## src/rtl/spi_transaction_fsm_pkg.sv

```systemverilog
// Shared state encoding, parameter defaults and output decode for the SPI
// transaction controller.
package spi_transaction_fsm_pkg;

   localparam int WORD_WIDTH_DEFAULT  = 8;
   localparam int CNT_WIDTH_DEFAULT   = 4;
   localparam int SYNC_STAGES_DEFAULT = 2;

   typedef enum logic [2:0] {
      IDLE        = 3'd0,
      GET_ADDR    = 3'd1,
      DECODE      = 3'd2,
      READ_LOAD   = 3'd3,
      READ_SHIFT  = 3'd4,
      WRITE_SHIFT = 3'd5,
      WRITE_MEM   = 3'd6,
      DONE        = 3'd7
   } state_t;

   typedef struct packed {
      logic addr_latch;
      logic sr_load;
      logic dm_write;
      logic miso_en;
      logic busy;
   } ctrl_t;

   // Control outputs are pure functions of the state the FSM is in.
   function automatic ctrl_t decode_state(input state_t s);
      ctrl_t c;
      c            = '0;
      c.addr_latch = (s == DECODE);
      c.sr_load    = (s == READ_LOAD);
      c.dm_write   = (s == WRITE_MEM);
      c.miso_en    = (s == READ_SHIFT);
      c.busy       = (s != IDLE);
      return c;
   endfunction

endpackage

```

## src/rtl/spi_transaction_fsm_input_conditioner.sv

```systemverilog
// Synchronises one asynchronous pin and produces registered single-cycle
// rising/falling edge pulses of the synchronised level.
module spi_transaction_fsm_input_conditioner
   import spi_transaction_fsm_pkg::*;
#(
   parameter int   syncStages = SYNC_STAGES_DEFAULT,
   parameter logic RESET_VAL  = 1'b0
) (
   input  logic clk,
   input  logic reset,
   input  logic pin_i,
   output logic sync_o,
   output logic pos_edge_o,
   output logic neg_edge_o
);

   logic sync_q [syncStages];
   logic hist_q;
   logic pos_q;
   logic neg_q;

   genvar gi;
   generate
      for (gi = 0; gi < syncStages; gi++) begin : g_sync
         if (gi == 0) begin : g_first
            always_ff @(posedge clk) begin
               if (reset) sync_q[gi] <= RESET_VAL;
               else       sync_q[gi] <= pin_i;
            end
         end else begin : g_chain
            always_ff @(posedge clk) begin
               if (reset) sync_q[gi] <= RESET_VAL;
               else       sync_q[gi] <= sync_q[gi-1];
            end
         end
      end
   endgenerate

   assign sync_o = sync_q[syncStages-1];

   // hist_q holds the previous synchronised level so edges are seen once.
   always_ff @(posedge clk) begin
      if (reset) begin
         hist_q <= RESET_VAL;
         pos_q  <= 1'b0;
         neg_q  <= 1'b0;
      end else begin
         hist_q <= sync_o;
         pos_q  <= sync_o & ~hist_q;
         neg_q  <= ~sync_o & hist_q;
      end
   end

   assign pos_edge_o = pos_q;
   assign neg_edge_o = neg_q;

endmodule

```

## src/rtl/spi_transaction_fsm.sv

```systemverilog
// SPI transaction sequencer: conditions SCLK/CS and walks one address/RW
// byte followed by a read or write data byte, driving the datapath strobes.
module spi_transaction_fsm
   import spi_transaction_fsm_pkg::*;
#(
   parameter int wordWidth  = WORD_WIDTH_DEFAULT,
   parameter int cntWidth   = CNT_WIDTH_DEFAULT,
   parameter int syncStages = SYNC_STAGES_DEFAULT
) (
   input  logic clk,
   input  logic reset,
   input  logic sclkIn,
   input  logic csIn,
   input  logic rwBit,
   output logic sclkPosEdge,
   output logic sclkNegEdge,
   output logic addrLatchEn,
   output logic srParallelLoad,
   output logic dmWriteEnable,
   output logic misoBufEnable,
   output logic busy
);

   localparam logic [cntWidth-1:0] WORD_CNT = cntWidth'(wordWidth);

   logic sclk_pos;
   logic sclk_neg;
   logic sclk_level_unused;
   logic cs_sync;
   logic cs_pos_unused;
   logic cs_neg_unused;
   logic cs_active;

   spi_transaction_fsm_input_conditioner #(
      .syncStages (syncStages),
      .RESET_VAL  (1'b0)
   ) u_sclk_cond (
      .clk        (clk),
      .reset      (reset),
      .pin_i      (sclkIn),
      .sync_o     (sclk_level_unused),
      .pos_edge_o (sclk_pos),
      .neg_edge_o (sclk_neg)
   );

   // CS idles high, so its flops reset to the deasserted level.
   spi_transaction_fsm_input_conditioner #(
      .syncStages (syncStages),
      .RESET_VAL  (1'b1)
   ) u_cs_cond (
      .clk        (clk),
      .reset      (reset),
      .pin_i      (csIn),
      .sync_o     (cs_sync),
      .pos_edge_o (cs_pos_unused),
      .neg_edge_o (cs_neg_unused)
   );

   assign cs_active = ~cs_sync;

   state_t              state_q, state_d;
   logic [cntWidth-1:0] cnt_q, cnt_d;
   logic [cntWidth-1:0] cnt_inc;
   ctrl_t               ctrl_q, ctrl_d;

   assign cnt_inc = (cnt_q >= WORD_CNT) ? WORD_CNT : cnt_q + cntWidth'(1);

   always_comb begin
      state_d = state_q;
      cnt_d   = cnt_q;
      case (state_q)
         IDLE: begin
            cnt_d = '0;
            if (cs_active) state_d = GET_ADDR;
         end
         GET_ADDR: begin
            if (sclk_pos) begin
               cnt_d = cnt_inc;
               if (cnt_inc == WORD_CNT) state_d = DECODE;
            end
         end
         DECODE: begin
            cnt_d   = '0;
            state_d = rwBit ? READ_LOAD : WRITE_SHIFT;
         end
         READ_LOAD: begin
            state_d = READ_SHIFT;
         end
         READ_SHIFT: begin
            if (sclk_neg) begin
               cnt_d = cnt_inc;
               if (cnt_inc == WORD_CNT) state_d = DONE;
            end
         end
         WRITE_SHIFT: begin
            if (sclk_pos) begin
               cnt_d = cnt_inc;
               if (cnt_inc == WORD_CNT) state_d = WRITE_MEM;
            end
         end
         WRITE_MEM: begin
            state_d = cs_active ? DONE : IDLE;
         end
         DONE: begin
            state_d = DONE;
         end
         default: begin
            state_d = IDLE;
            cnt_d   = '0;
         end
      endcase

      // A CS release overrides any counting edge in the same cycle; only the
      // memory commit is allowed to finish.
      if (!cs_active && state_q != WRITE_MEM) begin
         state_d = IDLE;
         cnt_d   = '0;
      end
   end

   assign ctrl_d = decode_state(state_d);

   always_ff @(posedge clk) begin
      if (reset) begin
         state_q <= IDLE;
         cnt_q   <= '0;
         ctrl_q  <= '0;
      end else begin
         state_q <= state_d;
         cnt_q   <= cnt_d;
         ctrl_q  <= ctrl_d;
      end
   end

   assign sclkPosEdge    = sclk_pos;
   assign sclkNegEdge    = sclk_neg;
   assign addrLatchEn    = ctrl_q.addr_latch;
   assign srParallelLoad = ctrl_q.sr_load;
   assign dmWriteEnable  = ctrl_q.dm_write;
   assign misoBufEnable  = ctrl_q.miso_en;
   assign busy           = ctrl_q.busy;

endmodule

```

## config.mk

```make
export PLATFORM = asap7
export DESIGN_NAME = spi_transaction_fsm
export DESIGN_NICKNAME = d
export VERILOG_FILES = /design/src/rtl/spi_transaction_fsm_pkg.sv /design/src/rtl/spi_transaction_fsm_input_conditioner.sv /design/src/rtl/spi_transaction_fsm.sv
export SDC_FILE = /design/constraint.sdc
export NUM_CORES = 1
export LEC_CHECK = 0
export BUFFER_PORTS_ARGS = -buffer_cell BUFx2_ASAP7_75t_R
export CAP_MARGIN = 5
export CORE_ASPECT_RATIO = 1.5
export CORE_UTILIZATION = 35
export CORNER = BC
export CTS_BUF_LIST = BUFx2_ASAP7_75t_R BUFx4_ASAP7_75t_R BUFx8_ASAP7_75t_R
export DETAILED_ROUTE_END_ITERATION = 16
export SETUP_SLACK_MARGIN = 5.0
export SYNTH_ARGS = -nofsm -noshare
export SYNTH_HDL_FRONTEND = slang
export SYNTH_SLANG_ARGS = --single-unit
```

## constraint.sdc

```tcl
# times in ps, capacitances in fF
create_clock -name clk -period 160 [get_ports clk]
set_input_delay 24 -clock clk [delete_from_list [all_inputs] [get_ports clk]]
set_output_delay 24 -clock clk [all_outputs]
set_load 5 [all_outputs]
```

* Word level (Yosys, flattened, before mapping)
Memories as Yosys holds them, arrays and structs flattened.
Cells that the tools add are included.
** Storage, ports and cells
- Register bits :: 15
- Latch bits :: 0
- Bits in writable memories :: 4
- Memory bits (read-only) :: 0
- Input bits :: 5
- Output and inout port bits :: 7
- Logic and storage cells :: 67
- Memories :: 2
** Cells by class
- Add/subtract/negate cells :: 1
- Multiply operators :: 0
- Divide/modulo/power cells :: 0
- $lt $le $gt $ge :: 1
- Equality and inequality tests :: 15
- Shift operators :: 0
- Mux-type cells :: 22
- Bitwise operators :: 8
- Reductions and logical operators :: 8
** Memory list
- u_cs_cond.sync_q :: words 2, bits a word 1, rd ports 2, clocked after Yosys merged registers in 0, write ports 2, RTL line spi_transaction_fsm_input_conditioner.sv:17 : logic sync_q [syncStages];
- u_sclk_cond.sync_q :: words 2, bits a word 1, rd ports 2, clocked after Yosys merged registers in 0, write ports 2, RTL line spi_transaction_fsm_input_conditioner.sv:17
** Operators by type and width (count)
- $mux 3 :: 10
- $pmux 3 s8 :: 1
- $eq 3x3->1 const B :: 6
- $eq 3x2->1 const B :: 4
- $mux 4 :: 3
- $pmux 4 s3 :: 1
- $mux 1 :: 7
- $reduce_bool 3->1 :: 2
- $reduce_or 2->1 :: 3
- $add 4x1->4 const B :: 1
- $eq 4x4->1 const B :: 1
- $ge 4x4->1 const B :: 1
- $ne 2x1->1 const B :: 2
- $or 1x1->1 :: 4
- $eq 3x1->1 const B :: 1
- $logic_not 3->1 :: 1
- $ne 3x3->1 const B :: 1
- $reduce_and 3->1 :: 1
- $and 1x1->1 :: 2
- $not 1->1 :: 2
- $logic_and 1x1->1 :: 1

* Longest topological paths before layout
Gate-level depths: netlist of the first run.
- Word-level depth :: 8
- Gate-level depth with buffers :: 7

* Modules after synthesis
Synthesis of the first run repeated with hierarchy kept, for this count alone.
** Second synthesis, totals
- Cell total of the unflattened synthesis :: 107
- Area, all modules :: 14.245 um^2
** Modules (own cells, without submodules)
- spi_transaction_fsm :: instances 1, cells an instance 77, area each 9.798 um^2, sequential area each 3.499 um^2
- spi_transaction_fsm_input_conditioner (u_sclk_cond) :: instances 1, cells an instance 15, area each 2.260 um^2, sequential area each 1.458 um^2
- spi_transaction_fsm_input_conditioner (u_cs_cond) :: instances 1, cells an instance 15, area each 2.187 um^2, sequential area each 1.458 um^2

* Worst setup path before layout of the first run
OpenSTA, ideal clock, no wires.
- Path kind :: reg2reg
- From :: reg state_q[0]
- To :: reg cnt_q[1]
- Setup time :: 15.1 ps
- Arrival :: 153.4 ps
- Data required time :: 144.9 ps
- Slack :: -8.5 ps
- Cell stages (with the launch flop) :: 8
- Period minus slack after synthesis :: 168.5 ps
- Cells stage by stage :: DFFHQNx1 > BUFx6f > INVx3 > AND3x1 > AO21x2 > BUFx6f > AND5x1 > OA31x2
** On the way
- Cells in the longest elaborated chain, start to end :: 4
** Ends and longest elaborated chain
- from (decl) :: RTL line spi_transaction_fsm.sv:61 : state_t state_q, state_d;
- from (signal assigned) :: RTL line spi_transaction_fsm.sv:129 : state_q <= state_d;
- $eq 3x3->1 (tied with other cells) :: RTL line spi_transaction_fsm.sv:71 : case (state_q)
- $reduce_or 2->1 (no source line)
- $ne 2x1->1 (no source line) or $reduce_bool 3->1 (tied branches)
- $reduce_and 3->1 (no source line)
- to (signal assigned) :: RTL line spi_transaction_fsm.sv:130 : cnt_q <= cnt_d;
- to (decl) :: RTL line spi_transaction_fsm.sv:62 : logic [cntWidth-1:0] cnt_q, cnt_d;
Several ways; a longest one is shown, not always the timed one.
A chain may end at the register's enable or synchronous reset.

* Worst setup path in the final report of the first run
- From :: reg state_q[1]
- To :: reg ctrl_q, in the netlist addrLatchEn
** On the way
- Cells in the longest elaborated chain, start to end :: 5
** Ends and longest elaborated chain
- $mux 3 (on tied branches) :: RTL line spi_transaction_fsm.sv:98, spi_transaction_fsm.sv:79, spi_transaction_fsm.sv:92
- $mux 3 (on tied branches) :: RTL line spi_transaction_fsm.sv:96, spi_transaction_fsm.sv:77, spi_transaction_fsm.sv:90
- $pmux 3 s8 :: RTL line spi_transaction_fsm.sv:71
- $mux 3 * :: RTL line spi_transaction_fsm.sv:115 : if (!cs_active && state_q != WRITE_MEM) begin
- $eq 3x2->1 * :: RTL line spi_transaction_fsm_pkg.sv:32 : c.addr_latch = (s == DECODE);
- to (signal assigned) :: RTL line spi_transaction_fsm.sv:131 : ctrl_q <= ctrl_d;
- to (decl) :: RTL line spi_transaction_fsm.sv:64 : ctrl_t ctrl_q, ctrl_d;
Mark *: on every way between the ends. The rest lies on a longest branch, timed or not.

==> results.txt, run 1 <==
----------------------------------------------------
[CTS]
  Clock root cell ... BUFx2
  Longest Clk Path Bufs ... 2
  TritonCTS clock tree ... done
  Sink count of the clock tree ... 19
  Clock buffers created by TritonCTS ... 3
  Later-pin clock latency in the skew report ... 34 ps
  Clock transition at the register clock pins on the worst setup and hold paths after CTS ... 23 ps
  Clock H-tree levels ... 1

[Finish]
  Seq. cell area ... 5.57 sq um
  NumNets Final ... 123
  Commonest cells after routing, fill and taps aside ... 17 x DFFHQNx1, 17 x BUFx2, 14 x INVx1, 13 x BUFx3
  Total area of multi-input combinational cells ... 5.19 sq um
  Area growth, synth to finish ... 33.5%
  Number of antenna cells inserted ... 0
  Layout fillers ... 187
  Share of post-route cells with drive strength above 1 ... 49.6%
  Non-filler cells, final ... 169
  Final non-filler cell area ... 15.8 sq um

[Route]
  Total wire length ... 185 microns
  Vias post-DR ... 779
  Length of the first detailed-routing pass in iterations ... 3
  Count of nets left with antenna violations after detail routing ... 0
  Iteration-0 DRC count of the detailed router ... 33
  M4 routed wirelength ... 9 microns
  Routed M2 length ... 60 microns
  M3 Wirelength ... 103 microns
  DRC violation count after routing ... 0
  Post-DR vias/cell ... 4.61
  Average wire per standard cell ... 1.09 microns

[Setup path]
  Type of origin of the critical path ... flop
  Number of logic stages on the critical path including buffering ... 5
  Class of the most critical setup path ... flop to flop
  Crit path from ... state_q[1]
  Critical path data arrival time ... 182 ps
  Startpoint of the worst-slack reg-to-reg timing path ... state_q[1]
  Reg-to-Reg End ... addrLatchEn
  Crit path to ... addrLatchEn
  Top Family by Delay on Critical Path ... flip-flops
  Buffering stage count on the worst path with inverters included ... 1
  Setup crit end kind ... flop
  Largest driver fanout on the critical path ... 6
  Worst setup slack for register-to-register paths ... 7 ps
  Crit-path max cell delay ... 53 ps
  Count of cells along the worst register-to-register path ... 5
  Endpoint required time on the critical path ... 189 ps
  Cell-by-cell listing of the critical path ... NOR2x1, BUFx3, AO32x1, OA21x2, AND3x2
  Critical-path top delay cell ... DFFHQNx2

[Placement]
  Placer congestion estimate ... 0.519
  Count of buffers inserted at the top-level ports ... 11
  Number of placed cells counting well taps ... 158
  Total half-perimeter wirelength after legalization and detailed placement ... 149 microns
  Post-Place Cell Area ... 14.9 sq um

[Logic synthesis]
  Number of unique standard cell types used by synthesis ... 25
  Syn Nets ... 93
  Synth area leaders ... DFFHQNx1 47%, AND2x2 5.2%, INVx1 5.2%, NOR2x1 5.2%, AO21x1 3.7%
  Top-area cell type share of the netlist area ... 46.9%
  Area of the mapped netlist ... 11.8 sq um
  Synth warnings ... 1
  Mean instance size in the synthesized netlist ... 0.134 sq um
  Yosys top cell by area ... DFFHQNx1
  Syn Inst Count ... 88
  Share of synthesized area occupied by flip-flops and latches ... 46.9%
  Count of state elements after synthesis ... 19

[STA]
  Final worst path period need ... 153 ps
  Clock Skews ... 2.46 ps
  Max Fclk ... 6530 MHz
  Final-report hold violation count ... 0
  Transition at the pin with the smallest max-transition slack ... 31.4 ps
  Final-report setup violation count ... 0
  Number of pins with negative max-slew slack in the final report ... 0
  RSZ-0062 raised after global routing ... true
  Share of the cycle needed by the critical path after routing ... 95.7%
  Slew headroom ... 90.2%

[Power]
  Power density over cell area ... 18400 nW/um^2
  Int Power ... 0.000224 W
  Total leakage power ... 10.1 nW
  IR Drop Worst-Case VDD ... 4370 uV
  Share of total power in sequential cells ... 62.6%
  Switching Power ... 0.0000662 W
  Sw frac ... 22.8%
  Combinational share of power ... 7.1%
  Share of total power in the clock network ... 30.3%

[Global route]
  Maximum number of pins on one net before global-route repair ... 11
  Via count of the first global-routing pass ... 808
  GR Overflow Total ... 0
  Wire length of the first global-routing pass ... 323 microns
  GR Util All Layers ... 4.46%

[Die]
  Die Area ... 61.4 sq um
  Die Y ... 9.11 microns
  I/O pin count ... 12
  Initial standard-cell utilization of the core ... 35.8%
  Placeable Area ... 33.0 sq um
  Row count ... 26
  Die Span X ... 6.74 microns

[Outcome]
  Result of the run ... completed

[Min path]
  Hold Crit Class ... input pin to flop

[Job]
  # Max-Cap Violations ... 0

----------------------------------------------------
==> synthesized netlist by cell type <==
cell / instances
BUFx6f: 3
AND3x2: 2
NOR3x1: 1
OAI21x1: 2
OA21x2: 4
NOR2x1: 7
AND4x1: 1
INVx2: 1
AOI211x1: 1
INVx1: 14
AO32x1: 1
INVx3: 2
AND3x1: 4
AO21x1: 5
OA31x2: 1
OA211x2: 1
AND3x4: 1
AND5x1: 1
AO21x2: 1
AND2x2: 7
OR3x1: 2
DFFHQNx1: 19
AND4x2: 2
NAND2x1: 4
OR2x2: 1
==> cells by family after synthesis <==
logic type / after synthesis / synth area share, %
flip-flops: 19 / 46.9
AND/OR/NAND/NOR: 33 / 27.2
buffers and inverters: 20 / 10.6
AO/OA/AOI/OAI: 16 / 15.3
==> per-stage QoR <==
| stage | util [%] | setup slack, ps | total power, W | hold WS (ps) | setup TNS (ps) |
|---|---|---|---|---|---|
| 6_report | 47.8 | 6.86 | 0.000291 | 2.00 | 0 |
| 5_1_grt | 47.8 | 3.53 | 0.000299 | 0.0307 | 0 |
| 4_1_cts | 46.9 | 6.06 | 0.000293 | 1.61 | 0 |
| 3_5_place_dp | 45.0 | -0.468 | 0.000208 | 31.4 | -0.468 |
| 3_3_place_gp | 45.0 | -0.849 | 0.000208 | 32.1 | -0.849 |
| 2_1_floorplan | - | -7.60 | 0.000202 | 19.2 | -27.3 |
==> layout make-up <==
| cell class | count | share of cell area [%] |
|---|---|---|
| repair buffers | 28 | 15.1 |
| flip-flops and latches | 19 | 35.3 |
| clock buffers | 4 | 1.85 |
| multi-input cells | 49 | 32.9 |
| inverters | 17 | 5.18 |
| well taps | 52 | 9.62 |
==> worst min-delay path by stage <==
stage / slack, ps / from / cells past startpoint / end
after global placement: 32 / u_cs_cond.sync_q[0] / 1 / u_cs_cond.sync_q[1]
after global routing: 0.03 / csIn / 2 / u_cs_cond.sync_q[0]
after detailed placement: 31 / u_cs_cond.sync_q[0] / 1 / u_cs_cond.sync_q[1]
after floorplan: 19 / reset / 1 / u_sclk_cond.sync_q[1]
after CTS: 2 / csIn / 2 / u_cs_cond.sync_q[0]
final: 2 / csIn / 2 / u_cs_cond.sync_q[0]
==> state kept, by name, indices dropped and copies added, names as in the netlist <==
signal	flops
addrLatchEn	1
busy	1
misoBufEnable	1
srParallelLoad	1
u_cs_cond.sync_q	2
cnt_q	4
state_q	3
u_sclk_cond.neg_edge_o	1
u_sclk_cond.hist_q	1
u_sclk_cond.pos_edge_o	1
dmWriteEnable	1
u_sclk_cond.sync_q	2
==> power by group through the flow <==
stage	logic (W)	clock network [W]	registers [W]
floorplan	0.0000127	0	0.000189
global placement	0.0000189	0	0.000189
detailed placement	0.0000190	0	0.000189
CTS	0.0000208	0.0000900	0.000182
global route	0.0000216	0.0000954	0.000182
finish	0.0000207	0.0000879	0.000182
==> per-layer routing <==
layer,vias to the layer above,part of all wire (%),track usage (%)
M1,341,-,-
M2,392,32,7.00
M3,32,56,9.69
M4,14,4.9,1.85
M5,0,6.5,3.06
M6,0,0,0
M7,-,0,0
==> repair_timing <==
action                     CTS  global route
pin swaps                    1             2
setup buffers                2             3
hold endpoints to repair     2             0
setup endpoints to repair    2             4
hold buffers                 2             0
resized for setup            1             1
Note: power is estimated with default switching activity, not from simulation.
==> inputs of run 2 (changes only) <==
Settings changed: CAP_MARGIN 5 to 20, SYNTH_HIERARCHICAL set to 1, SYNTH_MINIMUM_KEEP_SIZE set to 0.
==> run 2 against run 1 <==
Net effect: via count rose by 9.5%; highest routed layer unchanged; synthesized area is 9.4% higher; largest cell class is now multi-input gates; final area up 4.7%.
==> results.txt, run 2 <==
----------------------------------------------------
[Outcome]
  Result of the run ... completed

[Placement]
  Placer congestion estimate ... 0.495
  Count of buffers inserted at the top-level ports ... 11
  Total half-perimeter wirelength after legalization and detailed placement ... 150 microns

[Setup path]
  Endpoint required time on the critical path ... 194 ps
  Setup crit end kind ... flop
  Largest driver fanout on the critical path ... 6
  Critical path data arrival time ... 190 ps
  Type of origin of the critical path ... flop
  Count of cells along the worst register-to-register path ... 4
  Class of the most critical setup path ... flop to flop

[Die]
  Placeable Area ... 35.8 sq um
  Row count ... 27
  Die Area ... 65.7 sq um
  Die Span X ... 6.96 microns
  Initial standard-cell utilization of the core ... 36.1%
  Die Y ... 9.44 microns
  I/O pin count ... 12

[Global route]
  GR Util All Layers ... 4.02%
  Via count of the first global-routing pass ... 814
  Wire length of the first global-routing pass ... 338 microns
  GR Overflow Total ... 0
  Maximum number of pins on one net before global-route repair ... 14

[Route]
  Average wire per standard cell ... 1.09 microns
  Total wire length ... 191 microns
  Count of nets left with antenna violations after detail routing ... 0
  Length of the first detailed-routing pass in iterations ... 2
  Post-DR vias/cell ... 4.85
  DRC violation count after routing ... 0
  Vias post-DR ... 853
  Iteration-0 DRC count of the detailed router ... 4

[Finish]
  Area growth, synth to finish ... 27.8%
  Leading cell type in the layout, fill and taps excluded ... DFFHQNx1
  Share of post-route cells with drive strength above 1 ... 50.0%
  Post-Route Utilization ... 46.1%
  Largest register FFs ... 4
  Largest registers ... cnt_q: 4 flops, state_q: 3 flops
  NumNets Final ... 128
  Commonest cells after routing, fill and taps aside ... 17 x DFFHQNx1, 16 x INVx1, 16 x BUFx2, 10 x BUFx3, 7 x AND2x2
  Register bank with the most flops ... cnt_q
  Number of antenna cells inserted ... 0

[Logic synthesis]
  Syn Nets ... 102
  Syn Inst Count ... 97
  Area of the mapped netlist ... 12.9 sq um
  Synth warnings ... 34
  Mean instance size in the synthesized netlist ... 0.133 sq um

[STA]
  Clock Skews ... 2.67 ps
  Final worst path period need ... 156 ps
  Sum of negative setup slack ... 0 ps
  Max Fclk ... 6410 MHz
  Final-report hold violation count ... 0
  Transition at the pin with the smallest max-transition slack ... 35.6 ps
  Share of the cycle needed by the critical path after routing ... 97.5%
  Slew headroom ... 88.9%
  RSZ-0062 raised after global routing ... true
  Number of pins with negative max-slew slack in the final report ... 0
  Final-report setup violation count ... 0

[Min path]
  Hold Crit Class ... input pin to flop
  Worst hold path cell count ... 2

[Power]
  Power density over cell area ... 17900 nW/um^2
  Total leakage power ... 10.7 nW
  IR Drop Worst-Case VDD ... 5800 uV

[CTS]
  Sink count of the clock tree ... 19
  Clock H-tree levels ... 1
  Clock transition at the register clock pins on the worst setup and hold paths after CTS ... 24 ps
  TritonCTS clock tree ... done
  Longest Clk Path Bufs ... 2
  Clock buffers created by TritonCTS ... 3
  Clock root cell ... BUFx2
  Later-pin clock latency in the skew report ... 34 ps

[Job]
  # Max-Cap Violations ... 0

----------------------------------------------------
## run 2: layout make-up
| type | count | area [sq um] |
|---|---|---|
| inverters | 21 | 1.02 |
| flip-flops and latches | 19 | 5.57 |
| clock buffers | 4 | 0.292 |
| multi-input cells | 54 | 6.01 |
| repair buffers | 24 | 2.04 |
| well taps | 54 | 1.57 |
| fillers | 204 | 19.3 |
## run 2: per-stage QoR
| stage | hold slack (ps) | area (sq um) | setup slack, ps | power (W) | instances |
|---|---|---|---|---|---|
| 2_1_floorplan | 19.2 | 12.9 | 1.62 | 0.000206 | 97 |
| 3_3_place_gp | 30.5 | 15.8 | -1.49 | 0.000213 | 168 |
| 3_5_place_dp | 31.0 | 15.8 | -0.872 | 0.000213 | 168 |
| 4_1_cts | 1.45 | 16.3 | 4.88 | 0.000298 | 174 |
| 5_1_grt | 0.729 | 16.5 | 2.37 | 0.000303 | 176 |
| 6_report | 1.78 | 16.5 | 3.99 | 0.000296 | 176 |
## run 2: metal layers
layer	track usage (%)	wire length (microns)	part of all wire (%)
M7	0	0	0
M6	0	0	0
M5	2.68	12	6.3
M4	1.37	13	6.8
M3	7.70	93	49
M2	8.00	72	38
## run 2: critical path: stages, from the launching register on
cell,delay (ps)
DFFHQNx2,58
AND2x4,20
AO22x2,18
AO32x2,31
OA211x2,28
## run 2: final timing paths
check / start / endpoint / slack, ps
worst max-delay path: state_q[2] / addrLatchEn / 4
worst min-delay path: csIn / u_cs_cond/sync_q[0] / 2
worst max register to register: state_q[2] / addrLatchEn / 4
worst min register to register: u_cs_cond/sync_q[0] / u_cs_cond/sync_q[1] / 32
## run 2: timing repair
action,4_1_cts,5_1_grt
endpoints found under the setup margin,3,3
endpoints found under the hold margin,1,0
pin swaps,1,0
setup buffers,1,2
cloned,0,0
resized for setup,2,2
hold buffers,1,0
## run 2: power by group
| part | switching [W] | internal (W) |
|---|---|---|
| logic | 0.0000125 | 0.0000123 |
| registers | 0.00000174 | 0.000180 |
| clock network | 0.0000558 | 0.0000335 |
| total | 0.0000701 | 0.000226 |
==> inputs of run 3 (changes only) <==
==> constraint.sdc (replaced) <==
# times in ps, capacitances in fF
create_clock -name clk -period 160 [get_ports clk]
set_input_delay 8 -clock clk [delete_from_list [all_inputs] [get_ports clk]]
set_output_delay 8 -clock clk [all_outputs]
set_load 5 [all_outputs]
==> run 3 against run 2 <==
Net effect: critical path depth unchanged; die area unchanged; utilization increased by 0.90 points; sequential power about the same; setup slack about the same; power increased by 1.1%; global-route usage about the same; fmax about the same; non-clock buffer count increased by 6; largest cell class unchanged.
==> results.txt, run 3 (synthesized netlist as in run 2, its figures left out) <==
----------------------------------------------------
[Outcome]
  Result of the run ... completed

[CTS]
  Clock buffers created by TritonCTS ... 3
  Longest Clk Path Bufs ... 2
  Clock H-tree levels ... 1
  Clock root cell ... BUFx2
  Clock transition at the register clock pins on the worst setup and hold paths after CTS ... 25 ps
  Sink count of the clock tree ... 19
  Later-pin clock latency in the skew report ... 34 ps
  TritonCTS clock tree ... done

[STA]
  Clock Skews ... 3.00 ps
  Final-report setup violation count ... 0
  Final worst path period need ... 156 ps
  Final-report hold violation count ... 0
  Max Fclk ... 6410 MHz
  Transition at the pin with the smallest max-transition slack ... 34.7 ps
  Slew headroom ... 89.2%
  Number of pins with negative max-slew slack in the final report ... 0
  Share of the cycle needed by the critical path after routing ... 97.5%
  RSZ-0062 raised after global routing ... true

[Power]
  Total leakage power ... 10.7 nW
  Switching Power ... 0.0000708 W
  Int Power ... 0.000228 W
  Sw frac ... 23.7%
  Combinational share of power ... 9.4%
  Share of total power in the clock network ... 29.8%
  Share of total power in sequential cells ... 60.8%
  Power density over cell area ... 17800 nW/um^2
  IR Drop Worst-Case VDD ... 5100 uV

[Finish]
  Largest register FFs ... 4
  Commonest cells after routing, fill and taps aside ... 24 x BUFx2, 17 x INVx1, 17 x DFFHQNx1, 9 x BUFx3, 7 x AND2x2
  NumNets Final ... 134
  Layout fillers ... 187
  Leading cell type in the layout, fill and taps excluded ... BUFx2
  Register bank with the most flops ... cnt_q
  Largest registers ... cnt_q: 4 flops, state_q: 3 flops
  Final non-filler cell area ... 16.8 sq um
  Seq. cell area ... 5.57 sq um
  Total area of multi-input combinational cells ... 5.99 sq um
  Area growth, synth to finish ... 30.2%
  Share of post-route cells with drive strength above 1 ... 50.8%
  Number of antenna cells inserted ... 0
  Non-filler cells, final ... 182

[Setup path]
  Critical-path top delay cell ... DFFHQNx1
  Largest driver fanout on the critical path ... 5
  Crit-path max cell delay ... 51 ps
  Type of origin of the critical path ... flop
  Class of the most critical setup path ... flop to flop
  Critical path data arrival time ... 185 ps
  Cell-by-cell listing of the critical path ... OR3x1, NAND2x1, AO32x2, AND4x2
  Setup crit end kind ... flop
  Endpoint required time on the critical path ... 189 ps

[Min path]
  Hold Crit Class ... input pin to flop

[Route]
  Vias post-DR ... 850
  DRC violation count after routing ... 0
  Post-DR vias/cell ... 4.67
  Average wire per standard cell ... 1.07 microns
  Length of the first detailed-routing pass in iterations ... 2
  Total wire length ... 195 microns
  Count of nets left with antenna violations after detail routing ... 0
  Iteration-0 DRC count of the detailed router ... 20

[Job]
  # Max-Cap Violations ... 0

[Die]
  Initial standard-cell utilization of the core ... 36.1%
  Die Y ... 9.44 microns
  Row count ... 27
  Placeable Area ... 35.8 sq um
  I/O pin count ... 12
  Die Area ... 65.7 sq um
  Die Span X ... 6.96 microns

[Global route]
  Maximum number of pins on one net before global-route repair ... 14
  Wire length of the first global-routing pass ... 339 microns
  GR Util All Layers ... 4.03%
  GR Overflow Total ... 0
  Via count of the first global-routing pass ... 826

[Placement]
  Placer congestion estimate ... 0.494
  Number of placed cells counting well taps ... 166
  Post-Place Cell Area ... 15.6 sq um
  Total half-perimeter wirelength after legalization and detailed placement ... 154 microns
  Count of buffers inserted at the top-level ports ... 11

----------------------------------------------------
==> run 3: critical path: cells and delay by family (launching register included) <==
kind            cells  cell delay, ps
compound gates      1              28
flops               1              51
simple gates        3              71
==> run 3: metrics by stage <==
stage	setup TNS, ps	setup slack [ps]	total power, W	hold WS [ps]	util [%]
5_1_grt	0	0.700	0.000307	7.76	47.0
3_3_place_gp	-6.47	-3.12	0.000212	22.0	43.5
3_5_place_dp	-2.51	-1.28	0.000212	21.9	43.5
4_1_cts	0	5.17	0.000301	7.73	46.5
2_1_floorplan	0	1.62	0.000206	3.21	-
6_report	0	3.98	0.000299	7.83	47.0
==> run 3: final timing paths <==
kind,from,depth (start not counted),to,slack [ps]
setup / recovery,cnt_q[1],4,srParallelLoad,4
hold reg to reg,u_cs_cond/sync_q[0],1,u_cs_cond/sync_q[1],31
setup reg to reg,cnt_q[1],4,srParallelLoad,4
hold / removal,rwBit,4,state_q[2],8
==> run 3: cell type report <==
class | instances | share of cell area (%)
Clock buffer | 4 | 1.73
Multi-Input combinational cell | 54 | 35.6
Sequential cell | 19 | 33.1
Inverter | 21 | 5.98
Timing Repair Buffer | 30 | 14.2
Tap cell | 54 | 9.36
==> run 3: repair_timing <==
action | 4_1_cts | 5_1_grt
hold endpoints to repair | 7 | 0
setup buffers | 1 | 2
gates resized for setup | 2 | 0
setup endpoints to repair | 3 | 3
pin swaps | 1 | 1
hold buffers | 9 | 0
==> run 3: per-layer routing <==
layer	track usage (%)	wire length, microns	vias to the layer above
M1	-	-	380
M2	7.95	76	434
M3	8.36	103	24
M4	1.31	7	12
M5	1.98	9	0
M6	0	0	0
M7	0	0	-
==> run 3: power by group through the flow <==
stage | combinational [W] | sequential [W] | clock [W]
5_1_grt | 0.0000294 | 0.000182 | 0.0000950
4_1_cts | 0.0000277 | 0.000182 | 0.0000909
6_report | 0.0000280 | 0.000182 | 0.0000892
2_1_floorplan | 0.0000161 | 0.000189 | 0
3_3_place_gp | 0.0000228 | 0.000189 | 0
3_5_place_dp | 0.0000229 | 0.000189 | 0
